<file path="src/rtl/alu_arbiter.sv">
// Round-robin arbiter sharing one 8-bit ALU between NREQ requesters, with chain locking.
// Results are registered per requester one cycle after transfer; requesters stall on a full response register or a foreign lock.
module alu_arbiter #(
  parameter int NREQ         = 2,
  parameter int LOCK_TIMEOUT = 16
) (
  input  logic              clk,
  input  logic              async_rst_n,
  input  logic [NREQ-1:0]   req_valid,
  output logic [NREQ-1:0]   req_ready,
  input  logic [8*NREQ-1:0] req_a,
  input  logic [8*NREQ-1:0] req_b,
  input  logic [4*NREQ-1:0] req_op,
  input  logic [NREQ-1:0]   req_lock,
  output logic [NREQ-1:0]   rsp_valid,
  input  logic [NREQ-1:0]   rsp_ready,
  output logic [8*NREQ-1:0] rsp_data,
  output logic [NREQ-1:0]   rsp_cond,
  output logic [7:0]        alu_a,
  output logic [7:0]        alu_b,
  output logic [3:0]        alu_op,
  output logic              alu_clk_en,
  output logic              alu_sync_rst,
  input  logic [7:0]        alu_out,
  input  logic              alu_cond,
  output logic [1:0]        lock_owner,
  output logic              locked
);

  localparam int CW = (LOCK_TIMEOUT > 1) ? $clog2(LOCK_TIMEOUT) : 1;

  typedef enum logic {UNLOCKED, LOCKED} lock_state_t;

  lock_state_t     state;
  logic            init;
  logic [1:0]      rr_ptr;
  logic [CW-1:0]   tmo_cnt;
  logic [NREQ-1:0] eligible;
  logic [NREQ-1:0] grant;
  logic [NREQ-1:0] owner_sel;
  logic [1:0]      grant_idx;
  logic            found;
  logic            any_grant;
  logic            lock_req;
  logic            owner_xfer;

  // A requester may issue only if its response slot is free or being drained this cycle.
  always_comb begin
    eligible = req_valid & (~rsp_valid | rsp_ready);
  end

  always_comb begin
    owner_sel = '0;
    for (int i = 0; i < NREQ; i++) begin
      if (lock_owner == 2'(i)) owner_sel[i] = 1'b1;
    end
  end

  always_comb begin
    grant = '0;
    found = 1'b0;
    if (!init) begin
      if (locked) begin
        grant = eligible & owner_sel;
      end else begin
        for (int k = 1; k <= NREQ; k++) begin
          for (int j = 0; j < NREQ; j++) begin
            if (!found && (j == (int'(rr_ptr) + k) % NREQ) && eligible[j]) begin
              grant[j] = 1'b1;
              found    = 1'b1;
            end
          end
        end
      end
    end
  end

  always_comb begin
    grant_idx = '0;
    for (int i = 0; i < NREQ; i++) begin
      if (grant[i]) grant_idx = 2'(i);
    end
  end

  always_comb begin
    any_grant  = |grant;
    lock_req   = |(grant & req_lock);
    owner_xfer = |(grant & owner_sel);
  end

  assign req_ready    = grant;
  assign alu_clk_en   = any_grant;
  assign alu_sync_rst = init;

  // Idle cycles drive zeros so the ALU sees a quiet bus and its carry is untouched.
  always_comb begin
    alu_a  = '0;
    alu_b  = '0;
    alu_op = '0;
    for (int i = 0; i < NREQ; i++) begin
      if (grant[i]) begin
        alu_a  = req_a[8*i +: 8];
        alu_b  = req_b[8*i +: 8];
        alu_op = req_op[4*i +: 4];
      end
    end
  end

  always_ff @(posedge clk or negedge async_rst_n) begin
    if (!async_rst_n) begin
      rsp_valid <= '0;
      rsp_data  <= '0;
      rsp_cond  <= '0;
    end else begin
      for (int i = 0; i < NREQ; i++) begin
        if (grant[i]) begin
          rsp_data[8*i +: 8] <= alu_out;
          rsp_cond[i]        <= alu_cond;
          rsp_valid[i]       <= 1'b1;
        end else if (rsp_ready[i]) begin
          rsp_valid[i] <= 1'b0;
        end
      end
    end
  end

  always_ff @(posedge clk or negedge async_rst_n) begin
    if (!async_rst_n) begin
      init   <= 1'b1;
      rr_ptr <= 2'(NREQ - 1);
    end else begin
      init <= 1'b0;
      if (any_grant) rr_ptr <= grant_idx;
    end
  end

  // Lock FSM: an idle owner (including one blocked by its own full response slot) ages toward timeout.
  always_ff @(posedge clk or negedge async_rst_n) begin
    if (!async_rst_n) begin
      state      <= UNLOCKED;
      locked     <= 1'b0;
      lock_owner <= '0;
      tmo_cnt    <= '0;
    end else begin
      case (state)
        UNLOCKED: begin
          if (any_grant && lock_req) begin
            state      <= LOCKED;
            locked     <= 1'b1;
            lock_owner <= grant_idx;
            tmo_cnt    <= '0;
          end
        end
        LOCKED: begin
          if (owner_xfer) begin
            tmo_cnt <= '0;
            if (!lock_req) begin
              state  <= UNLOCKED;
              locked <= 1'b0;
            end
          end else if (tmo_cnt == CW'(LOCK_TIMEOUT - 1)) begin
            state   <= UNLOCKED;
            locked  <= 1'b0;
            tmo_cnt <= '0;
          end else begin
            tmo_cnt <= tmo_cnt + 1'b1;
          end
        end
        default: begin
          state  <= UNLOCKED;
          locked <= 1'b0;
        end
      endcase
    end
  end

endmodule
</file>
<file path="config.mk">
export PLATFORM = asap7
export DESIGN_NAME = alu_arbiter
export DESIGN_NICKNAME = d
export VERILOG_FILES = /design/src/rtl/alu_arbiter.sv
export SDC_FILE = /design/constraint.sdc
export NUM_CORES = 1
export LEC_CHECK = 0
export ABC_CLOCK_PERIOD_IN_PS = 260
export BUFFER_PORTS_ARGS = -buffer_cell BUFx4_ASAP7_75t_R
export CORE_MARGIN = 1.5
export CORE_UTILIZATION = 46
export CORNER = BC
export DETAILED_ROUTE_END_ITERATION = 8
export GPL_TIMING_DRIVEN = 0
export PLACE_DENSITY = 0.86
export SETUP_SLACK_MARGIN = 2.0
export SLEW_MARGIN = 20
export SYNTH_ARGS = -nofsm -noshare
export SYNTH_HDL_FRONTEND = slang
export SYNTH_SLANG_ARGS = --single-unit
export TNS_END_PERCENT = 50
</file>
<file path="constraint.sdc">
# times in ps, capacitances in fF
create_clock -name clk -period 260 [get_ports clk]
set_input_delay 0 -clock clk [delete_from_list [all_inputs] [get_ports clk]]
set_output_delay 0 -clock clk [all_outputs]
set_load 2 [all_outputs]
</file>
==> results of run 1 <==
## registers in the layout, summed over array words and instances (netlist names)
signal and cells:
alu_sync_rst 1, lock_owner 1, locked 1, rr_ptr 1, rsp_cond 2, rsp_data 16
rsp_valid 2, state 1, tmo_cnt 4
## synth_stat cells, types with 2 or more instances
master / count
DFFASRHQNx1: 29
INVx1: 29
AO21x1: 23
AO32x1: 21
AND3x1: 14
BUFx2: 11
AND2x2: 8
OAI21x1: 7
NAND2x1: 5
OA211x2: 5
NOR2x1: 4
OA21x2: 4
OR3x1: 4
AOI211x1: 2
OR2x2: 2
## cells in the final DEF, fill, tap and decap left out, types with 5 or more instances in the layout
| cell | count |
|---|---|
| AND2x2 | 8 |
| AND3x1 | 14 |
| AO21x1 | 23 |
| AO32x1 | 21 |
| BUFx2 | 43 |
| BUFx4 | 102 |
| DFFASRHQNx1 | 29 |
| INVx1 | 29 |
| NAND2x1 | 5 |
| OA211x2 | 5 |
| OAI21x1 | 7 |
| TIEHIx1 | 29 |
## power by group through the flow
stage               registers, mW  logic, mW  clock network (mW)
floorplan                   0.305      0.322                   0
global placement            0.309      0.532                   0
detailed placement          0.311      0.537                   0
CTS                         0.306      0.549               0.145
global route                0.310      0.573               0.149
finish                      0.306      0.551               0.143
## worst min-delay path, stage by stage
cell,delay (ps)
BUFx2,10
BUFx4,17
AND2x2,14
AO21x1,12
## how the worst max path moves through the flow
stage	startpoint	to	depth (start not counted)
after detailed placement	rsp_valid[1]	tmo_cnt[1]	5
after floorplan	rsp_valid[1]	tmo_cnt[1]	5
after CTS	rsp_valid[0]	alu_a[6]	6
final	rsp_valid[0]	alu_a[4]	6
after global placement	rsp_valid[1]	tmo_cnt[1]	5
after global routing	rsp_valid[0]	alu_b[7]	6
## layout make-up
cell class	instances	area, µm²
inverter	30	1.33
buffer	12	0.889
multi-input combinational	102	10.3
tie	31	1.36
timing repair buffer	129	12.4
sequential	29	11.0
tap	52	1.52
clock buffer	8	0.948
fill	248	10.3
## logic make-up (layout without fill, tap and decap cells)
| group | after synthesis | in the layout | share of synthesized area, % |
|---|---|---|---|
| buffers and inverters | 42 | 179 | 9.38 |
| and+or+nand+nor | 37 | 37 | 13.7 |
| DFF | 29 | 29 | 46.5 |
| AOI/OAI and AO/OA | 65 | 65 | 30.0 |
| other | 2 | 31 | 0.370 |
## routing by layer
metal,wire [µm],vias to the layer above
M7,0,-
M6,0,0
M5,45,0
M4,133,49
M3,321,207
M2,214,1230
M1,-,914
## what timing repair did
item,in CTS,in global routing
setup endpoints to repair,0,0
hold buffers,23,4
endpoints found under the hold margin,50,4
## metrics by stage
step	hold WS, ps	power, mW
after floorplan	-25.8	0.627
after global placement	10.6	0.842
after detailed placement	10.6	0.848
after CTS	0.102	1.00
after global routing	1.93	1.03
final	3.14	1.00
==> metrics.md, run 1 <==
| Metric | Value |
|---|---|
| Top_reg_cell synth | `DFFASRHQNx1` |
| HP Class | `in -> reg` |
| Detailed placer's ending HPWL | `567 µm` |
| Largest net degree at the start of global routing | `30` |
| ANT cells | `0` |
| Horiz. Die Dim | `around 10 µm` |
| Final hold violation count | `0` |
| Vias in the first global route | `around 2.3k` |
| Synth cell types | `22` |
| Clock power frac | `between 10% and 20%` |
| R2r worst-path depth | `5` |
| Clock Path Buffers | `2` |
| DP Area | `around 37 µm²` |
| Post-layout nets | `between 300 and 400` |
| Cells along the critical path | `OA211x2 -> OA211x2 -> BUFx3 -> BUFx2 -> AO32x1 -> BUFx4` |
| Worst EP required | `260 ps` |
| M2 usage | `between 10% and 20%` |
| Worst R2R End | `state` |
| Flop2flop setup slack | `slightly above 50 ps` |
| Routed vias/inst | `slightly above 6` |
| Crit-path slowest cell | `DFFASRHQNx1` |
| Hold path depth | `4` |
| Vias | `2400` |
| Seq cells post-synth | `29` |
| Final GP Congestion | `~0.57` |
| Worst VDD drop | `5.29 mV` |
| Critical path's top delay family | `compound AO/OA/AOI/OAI gates` |
| FMAX | `approximately 4200 MHz` |
| Rows | `26` |
| Final core occ | `around four fifths` |
| M4 track demand over resource | `between 7 and 8%` |
| Top-Level Pins | `104` |
| Post-Layout Cell Count | `around 390` |
| Max-slew headroom | `roughly 70%` |
| Switching share of total power | `between 30 and 40%` |
| Number of gates resized after cts | `0` |
| Ratio of cells with drive above 1 in the final layout | `49.9%` |
| Clock Latency Late Sink | `about 36 ps` |
| Number of post-CTS setup repair buffers | `0` |
| Most crowded layer after global routing | `M3` |
| Setup violation total in the final timing report | `0` |
| Final instance area | `about 40 µm²` |
| P_int | `between 0.6 and 0.7 mW` |
| Global routing usage on M3 | `approximately 16%` |
| NetSw | `0.366 mW` |
| Worst path max stage delay | `56 ps` |
| Initial core utilization | `47.2%` |
| Area share of the largest cell type after synthesis | `between 40% and 50%` |
| Slew @ Worst Pin | `98.2 ps` |
| Asr flop ratio synth | `100%` |
| Critical-path maximum fanout | `10` |
| Avg Inst Size Synth | `0.135 µm²` |
| RSZ-0062 raised after global routing | `no` |
| Ranking of synthesized cells by area | `DFFASRHQNx1, AO32x1, AO21x1` |
| Avg WL per Cell | `~1.8 µm` |
| RR Startpoint | `rsp_valid[1]` |
| CP Class | `reg -> out` |
| Post-synthesis cell count | `175` |
| Part of the power in registers | `a little under a third` |
| Final ANT Viol Nets | `0` |
| Num Clock Sinks | `29` |
| Num CTS Buffers | `5` |
| Area Growth Syn to Fin | `68.2%` |
| Leakage | `roughly 21 nW` |
| Synth Warn # | `1` |
| Tcrit/Tclk final | `91.4%` |
| Htree depth | `2` |
| Worst-path clk slew | `just over 20 ps` |
| Crit start category | `flop` |
| Crit path DAT | `238 ps` |
| Cell area after synthesis | `approximately 24 µm²` |
| Final worst slack | `around 22 ps` |
| Gr ovfl total | `0` |
| PortBufs | `approximately 100` |
| HP Start | `alu_out[6]` |
| Most frequent CP cell | `OA211x2` |
| P per Cell Area | `roughly 25000 nW/µm²` |
| Worst Hold End | `rsp_data[6]` |
| DR iter-0 viols | `between 50 and 60` |
| Die height | `10.2 µm` |
| Root Buffer | `BUFx2` |
| Core ar. | `approximately 50 µm²` |
| Final Slew Violations | `0` |
| Buffers & Inverters on Critical Path | `3` |
| All-layer global routing usage | `about 8.7%` |
| Comb pwr share | `55.1%` |
| Outcome | `complete, no violations` |
| First-pass GRT wire length | `around 1100 µm` |
| Synth area leader | `DFFASRHQNx1` |
| MaxCap Viol Count | `0` |
| Sequential element share of the synthesized area | `between 40 and 50%` |
| Die area | `103 µm²` |
| # DRC | `0` |
| CP endpoint kind | `output port` |
| CTS tree | `built` |
| Drt pass-1 iters | `5` |
| Min cycle time layout | `between 200 and 250 ps` |
| Placed insts | `~360` |
| Setup TNS | `0 ps` |
| Detailed Route WL | `around 700 µm` |
| Clk_skew | `roughly 2.5 ps` |
| DP Worst Slack | `about 56 ps` |
Note: power is estimated with default switching activity, not from simulation.
==> run 2: changes to the inputs <==
PLACE_DENSITY = 0.82   (was 0.86)
==> run 2 against run 1 <==
Die area is the same. Global-route usage fell by 0.49 points. Sequential cell count unchanged. Clock power hardly changed. Sequential share of layout area grew 0.15 points. Setup slack improved by 2.6 ps. First-iteration DRC count grew 49%. Routed wire length is 3.4% lower. Largest cell class unchanged. Highest routed layer unchanged.
==> metrics.md, run 2 (synthesized netlist as in run 1, its figures left out) <==
| Metric | Value |
|---|---|
| Drt pass-1 iters | `3 (was 5)` |
| Clock Latency Late Sink | `36 ps (about the same)` |
| HP Class | `in -> reg (unchanged)` |
| All-layer global routing usage | `8.18% (was 8.67%)` |
| Min cycle time layout | `235 ps (was 238 ps)` |
| Final ANT Viol Nets | `0 (unchanged)` |
| Ratio of cells with drive above 1 in the final layout | `49.4% (was 49.9%)` |
| Clk_skew | `2.98 ps (was 2.53 ps)` |
| Tcrit/Tclk final | `90.3% (was 91.4%)` |
| Routed vias/inst | `6.00 (was 6.11)` |
| PortBufs | `102 (unchanged)` |
| Detailed Route WL | `691 µm (was 715 µm)` |
| Post-Layout Cell Count | `390 (was 393)` |
| Final GP Congestion | `0.579 (was 0.570)` |
| Avg WL per Cell | `1.77 µm (was 1.82 µm)` |
| DP Area | `36.8 µm² (unchanged)` |
| Biggest register | `rsp_data (unchanged)` |
| Total power | `0.995 mW (was 1.00 mW)` |
| Final core occ | `79.0% (was 79.4%)` |
| Placed insts | `358 (unchanged)` |
| Htree depth | `2 (unchanged)` |
| Initial core utilization | `47.2% (unchanged)` |
| Area Growth Syn to Fin | `67.2% (was 68.2%)` |
| P per Cell Area | `25200 nW/µm² (about the same)` |
| Min Hold Slack | `1.38 ps (was 3.14 ps)` |
| Root Buffer | `BUFx2 (unchanged)` |
| Final Slew Violations | `0 (unchanged)` |
| Clock power frac | `14.4% (was 14.3%)` |
| Gr ovfl total | `0 (unchanged)` |
| Comb pwr share | `54.9% (was 55.1%)` |
| DR iter-0 viols | `85 (was 57)` |
| Critical-path maximum fanout | `10 (unchanged)` |
| Max reg flops | `16 (unchanged)` |
| Setup violation total in the final timing report | `0 (unchanged)` |
| P_int | `0.633 mW (was 0.634 mW)` |
| CTS tree | `built (unchanged)` |
| Num CTS Buffers | `5 (unchanged)` |
| Final worst slack | `25.1 ps (was 22.5 ps)` |
| Num Clock Sinks | `29 (unchanged)` |
| Largest net degree at the start of global routing | `30 (unchanged)` |
| Worst EP required | `260 ps (about the same)` |
| Final instance area | `39.5 µm² (was 39.7 µm²)` |
| FMAX | `4260 MHz (was 4210 MHz)` |
| Post-layout nets | `394 (was 397)` |
| Outcome | `complete, no violations (unchanged)` |
| Slew @ Worst Pin | `99.4 ps (was 98.2 ps)` |
| First-pass GRT wire length | `1060 µm (was 1120 µm)` |
| Leakage | `20.9 nW (was 21.0 nW)` |
| CP endpoint kind | `output port (unchanged)` |
| DP Worst Slack | `56.2 ps (was 56.3 ps)` |
| Commonest cells after routing, fill and taps aside | `BUFx4, BUFx2, INVx1, DFFASRHQNx1, TIEHIx1 (unchanged)` |
| ANT cells | `0 (unchanged)` |
| Vias | `2339 (was 2400)` |
| Switching share of total power | `36.4% (was 36.6%)` |
| Crit path DAT | `235 ps (was 238 ps)` |
| # DRC | `0 (unchanged)` |
| MaxCap Viol Count | `0 (unchanged)` |
| Final hold violation count | `0 (unchanged)` |
| Setup TNS | `0 ps (unchanged)` |
| Worst-path clk slew | `21 ps (about the same)` |
| Vias in the first global route | `2278 (was 2283)` |
| Top-Level Pins | `104 (unchanged)` |
| Die height | `10.2 µm (unchanged)` |
| Max-slew headroom | `68.9% (was 69.3%)` |
| RSZ-0062 raised after global routing | `no (unchanged)` |
| Horiz. Die Dim | `10.2 µm (unchanged)` |
| Commonest non-fill, non-tap cell in the layout | `BUFx4 (unchanged)` |
| Crit start category | `flop (unchanged)` |
| Top Registers | `rsp_data (16), tmo_cnt (4) (unchanged)` |
| Worst VDD drop | `6.05 mV (was 5.29 mV)` |
| NetSw | `0.362 mW (was 0.366 mW)` |
| Rows | `26 (unchanged)` |
| CP Class | `reg -> out (unchanged)` |
| Die area | `103 µm² (unchanged)` |
| Core ar. | `50.0 µm² (unchanged)` |
| Clock Path Buffers | `2 (unchanged)` |
| Number of gates resized after cts | `0 (unchanged)` |
| Part of the power in registers | `30.7% (was 30.6%)` |
| Detailed placer's ending HPWL | `563 µm (was 567 µm)` |
==> run 2: final timing paths <==
| kind | slack [ps] | endpoint | from | cells past startpoint |
|---|---|---|---|---|
| min in group asynchronous | 2 | rsp_cond[0] | async_rst_n | 3 |
| max in group asynchronous | 208 | rr_ptr[0] | async_rst_n | 3 |
| setup reg to reg | 54 | state | rsp_valid[1] | 5 |
| hold reg to reg | 44 | tmo_cnt[2] | tmo_cnt[2] | 1 |
| hold / removal | 1 | rsp_cond[1] | alu_cond | 4 |
| setup / recovery | 25 | alu_a[6] | rsp_valid[0] | 6 |
==> run 2: routing by layer <==
metal  wire length, µm  GRT usage, %  up-vias
M1                   -             -      908
M3                 300          15.1      183
M5                  35          2.95        0
M6                   0             0        0
M7                   0             0        -
M4                 133          7.89       40
M2                 221          14.6     1208
==> run 2: cell type report <==
type | instances | area [µm²]
Buffer | 12 | 0.889
Multi-Input combinational cell | 102 | 10.3
Tie cell | 31 | 1.36
Inverter | 30 | 1.33
Sequential cell | 29 | 11.0
Timing Repair Buffer | 126 | 12.2
Clock buffer | 8 | 0.948
Fill cell | 278 | 10.5
Tap cell | 52 | 1.52
==> run 2: power groups by stage <==
stage	sequential, mW	combinational (mW)	clock [mW]
detailed placement	0.311	0.536	0
global placement	0.310	0.534	0
floorplan	0.305	0.322	0
finish	0.306	0.546	0.143
global route	0.310	0.569	0.148
CTS	0.306	0.548	0.144
==> run 2: what timing repair did <==
action	CTS	global route
hold endpoints to repair	49	2
hold buffers	22	2
setup buffers	0	0
==> run 2: critical path, cell delays in order (launching register included) <==
cell and delay (ps):
DFFASRHQNx1 55, OA211x2 28, OA211x2 27, BUFx3 18
BUFx2 23, AO32x1 26, BUFx4 20
==> run 3: changes to the inputs <==
REMOVE_ABC_BUFFERS = 1   (was unset)
==> run 3 against run 2 <==
Sequential share of layout area is 0.20 points higher. Combinational power fell by 0.7%. Sequential cell count unchanged. Power shrank 0.22%. Via count up 1.6%. Non-clock buffer count is 6 lower. Sequential power about the same. Critical path depth decreased by 2. Clock power barely moved. Die area is the same. First-iteration DRC count down 49%. Fmax shrank 4.5%. Critical endpoint is now alu_a[5].
==> metrics.md, run 3 (synthesized netlist as in run 1, its figures left out) <==
| Metric | Value |
|---|---|
| Outcome | `complete, no violations (unchanged)` |
| Crit start category | `flop (unchanged)` |
| # DRC | `0 (unchanged)` |
| CTS tree | `built (unchanged)` |
| Worst-path clk slew | `19 ps (was 21 ps)` |
| Htree depth | `2 (unchanged)` |
| Switching share of total power | `37.0% (was 36.4%)` |
| RSZ-0062 raised after global routing | `no (unchanged)` |
| Final instance area | `39.2 µm² (was 39.5 µm²)` |
| Initial core utilization | `47.2% (unchanged)` |
| Critical-path maximum fanout | `35 (was 10)` |
| Post-Layout Cell Count | `384 (was 390)` |
| Crit-path slowest cell | `DFFASRHQNx1 (unchanged)` |
| Die area | `103 µm² (unchanged)` |
| Root Buffer | `BUFx2 (unchanged)` |
| Top-Level Pins | `104 (unchanged)` |
| Crit path DAT | `246 ps (was 235 ps)` |
| Gr ovfl total | `0 (unchanged)` |
| Rows | `26 (unchanged)` |
| Cells along the critical path | `OA211x2 -> OA211x2 -> AO32x1 -> BUFx4 (was OA211x2 -> OA211x2 -> BUFx3 -> BUFx2 -> AO32x1 -> BUFx4)` |
| Layout fillers | `258 (was 278)` |
| Final GP Congestion | `0.582 (was 0.579)` |
| MaxCap Viol Count | `0 (unchanged)` |
| RR Startpoint | `rsp_valid[1] (unchanged)` |
| Horiz. Die Dim | `10.2 µm (unchanged)` |
| Final hold violation count | `0 (unchanged)` |
| Min cycle time layout | `246 ps (was 235 ps)` |
| Leakage | `21.0 nW (was 20.9 nW)` |
| Max reg flops | `16 (unchanged)` |
| Post-layout nets | `388 (was 394)` |
| NetSw | `0.368 mW (was 0.362 mW)` |
| Detailed placer's ending HPWL | `557 µm (was 563 µm)` |
| DP Area | `35.9 µm² (was 36.8 µm²)` |
| Comb pwr share | `54.6% (was 54.9%)` |
| Final Slew Violations | `0 (unchanged)` |
| Worst Setup SP | `rsp_valid[0] (unchanged)` |
| Flop2flop setup slack | `18 ps (was 54 ps)` |
| First-pass GRT wire length | `1130 µm (was 1060 µm)` |
| Clock Latency Late Sink | `36 ps (about the same)` |
| Ratio of cells with drive above 1 in the final layout | `49.1% (was 49.4%)` |
| Worst path max stage delay | `56 ps (was 55 ps)` |
| Vias in the first global route | `2245 (was 2278)` |
| Core ar. | `50.0 µm² (unchanged)` |
| Setup violation total in the final timing report | `0 (unchanged)` |
| Buffers & Inverters on Critical Path | `1 (was 3)` |
| Num Clock Sinks | `29 (unchanged)` |
| Detailed Route WL | `718 µm (was 691 µm)` |
| Commonest cells after routing, fill and taps aside | `BUFx4, BUFx2, INVx1, DFFASRHQNx1, TIEHIx1 (unchanged)` |
| Die height | `10.2 µm (unchanged)` |
| Drt pass-1 iters | `4 (was 3)` |
| CP endpoint kind | `output port (unchanged)` |
| P_int | `0.625 mW (was 0.633 mW)` |
| Clk_skew | `2.91 ps (was 2.98 ps)` |
| Total power | `0.993 mW (was 0.995 mW)` |
| Part of the power in registers | `31.1% (was 30.7%)` |
| Top Registers | `rsp_data (16), tmo_cnt (4) (unchanged)` |
| Setup TNS | `0 ps (unchanged)` |
| CP Class | `reg -> out (unchanged)` |
| Worst EP required | `260 ps (about the same)` |
| Tcrit/Tclk final | `94.6% (was 90.3%)` |
| Routed vias/inst | `6.19 (was 6.00)` |
| Biggest register | `rsp_data (unchanged)` |
| HP Start | `alu_out[5] (was alu_cond)` |
| Most frequent CP cell | `OA211x2 (unchanged)` |
| P per Cell Area | `25300 nW/µm² (was 25200 nW/µm²)` |
| Slew @ Worst Pin | `97.2 ps (was 99.4 ps)` |
| FMAX | `4060 MHz (was 4260 MHz)` |
| All-layer global routing usage | `8.68% (was 8.18%)` |
| HP Class | `in -> reg (unchanged)` |
| Clock power frac | `14.3% (was 14.4%)` |
| Avg WL per Cell | `1.87 µm (was 1.77 µm)` |
| Placed insts | `346 (was 358)` |
| Largest net degree at the start of global routing | `36 (was 30)` |
| ANT cells | `0 (unchanged)` |
| Area Growth Syn to Fin | `66.1% (was 67.2%)` |
| DR iter-0 viols | `43 (was 85)` |
| PortBufs | `102 (unchanged)` |
| Num CTS Buffers | `5 (unchanged)` |
| Final ANT Viol Nets | `0 (unchanged)` |
| Commonest non-fill, non-tap cell in the layout | `BUFx4 (unchanged)` |
| Vias | `2377 (was 2339)` |
| Max-slew headroom | `69.6% (was 68.9%)` |
| Min Hold Slack | `2.63 ps (was 1.38 ps)` |
| Clock Path Buffers | `2 (unchanged)` |
| Worst VDD drop | `6.86 mV (was 6.05 mV)` |
| Critical path's top delay family | `compound AO/OA/AOI/OAI gates (unchanged)` |
[run 3: cell count changes in the layout (fill, tap and decap cells not counted), sizes merged]
| cell | previous run | this run |
|---|---|---|
| BUF | 146 | 140 |
[run 3: path summary, 6_finish.rpt]
path / to / depth (start not counted)
max: alu_a[5] / 4
min reg2reg: tmo_cnt[2] / 1
max reg2reg: tmo_cnt[1] / 5
max in group asynchronous: alu_sync_rst / 3
min: rsp_data[13] / 4
min in group asynchronous: tmo_cnt[3] / 3
[run 3: cell type report]
cell class | count | area [µm²] | area share (%)
tap | 52 | 1.52 | 3.86
inverter | 30 | 1.33 | 3.38
clock buffer | 8 | 0.948 | 2.41
timing repair buffer | 132 | 12.7 | 32.2
multi-input combinational | 102 | 10.5 | 26.6
sequential | 29 | 11.0 | 28.0
tie | 31 | 1.36 | 3.45
[run 3: metrics by stage]
stage / setup WS [ps] / utilization, %
after floorplan: 28.4 / -
after global placement: 9.89 / 71.8
after detailed placement: 11.0 / 71.8
after CTS: 6.04 / 77.2
after global routing: 7.24 / 78.4
final: 13.9 / 78.4
[run 3: timing repair]
item	in CTS	in global routing
pin swaps	0	2
endpoints found under the hold margin	49	3
hold buffers	23	3
setup buffers	0	4
resized for setup	1	1
endpoints found under the setup margin	1	4
[run 3: worst register-to-register path: stages (launching register included)]
cell and delay [ps]:
DFFASRHQNx1 54, OA211x2 27, OA31x2 57, AOI211x1 55, AND3x1 27, OR3x1 21
[run 3: routing by layer]
metal / part of all wire [%] / vias to the layer above / global-route usage (%) / wire length [µm]
M4: 20 / 33 / 8.53 / 144
M1: - / 896 / - / -
M7: 0 / - / 0 / 0
M6: 0 / 0 / 0 / 0
M3: 44 / 215 / 15.9 / 314
M2: 32 / 1233 / 16.2 / 228
M5: 4.3 / 0 / 2.37 / 31
[run 3: power groups by stage]
stage                     clock network, mW  registers, mW  logic (mW)
after floorplan                           0          0.305       0.304
final                                 0.142          0.309       0.542
after CTS                             0.143          0.307       0.535
after detailed placement                  0          0.312       0.521
after global routing                  0.149          0.312       0.567
after global placement                    0          0.310       0.517
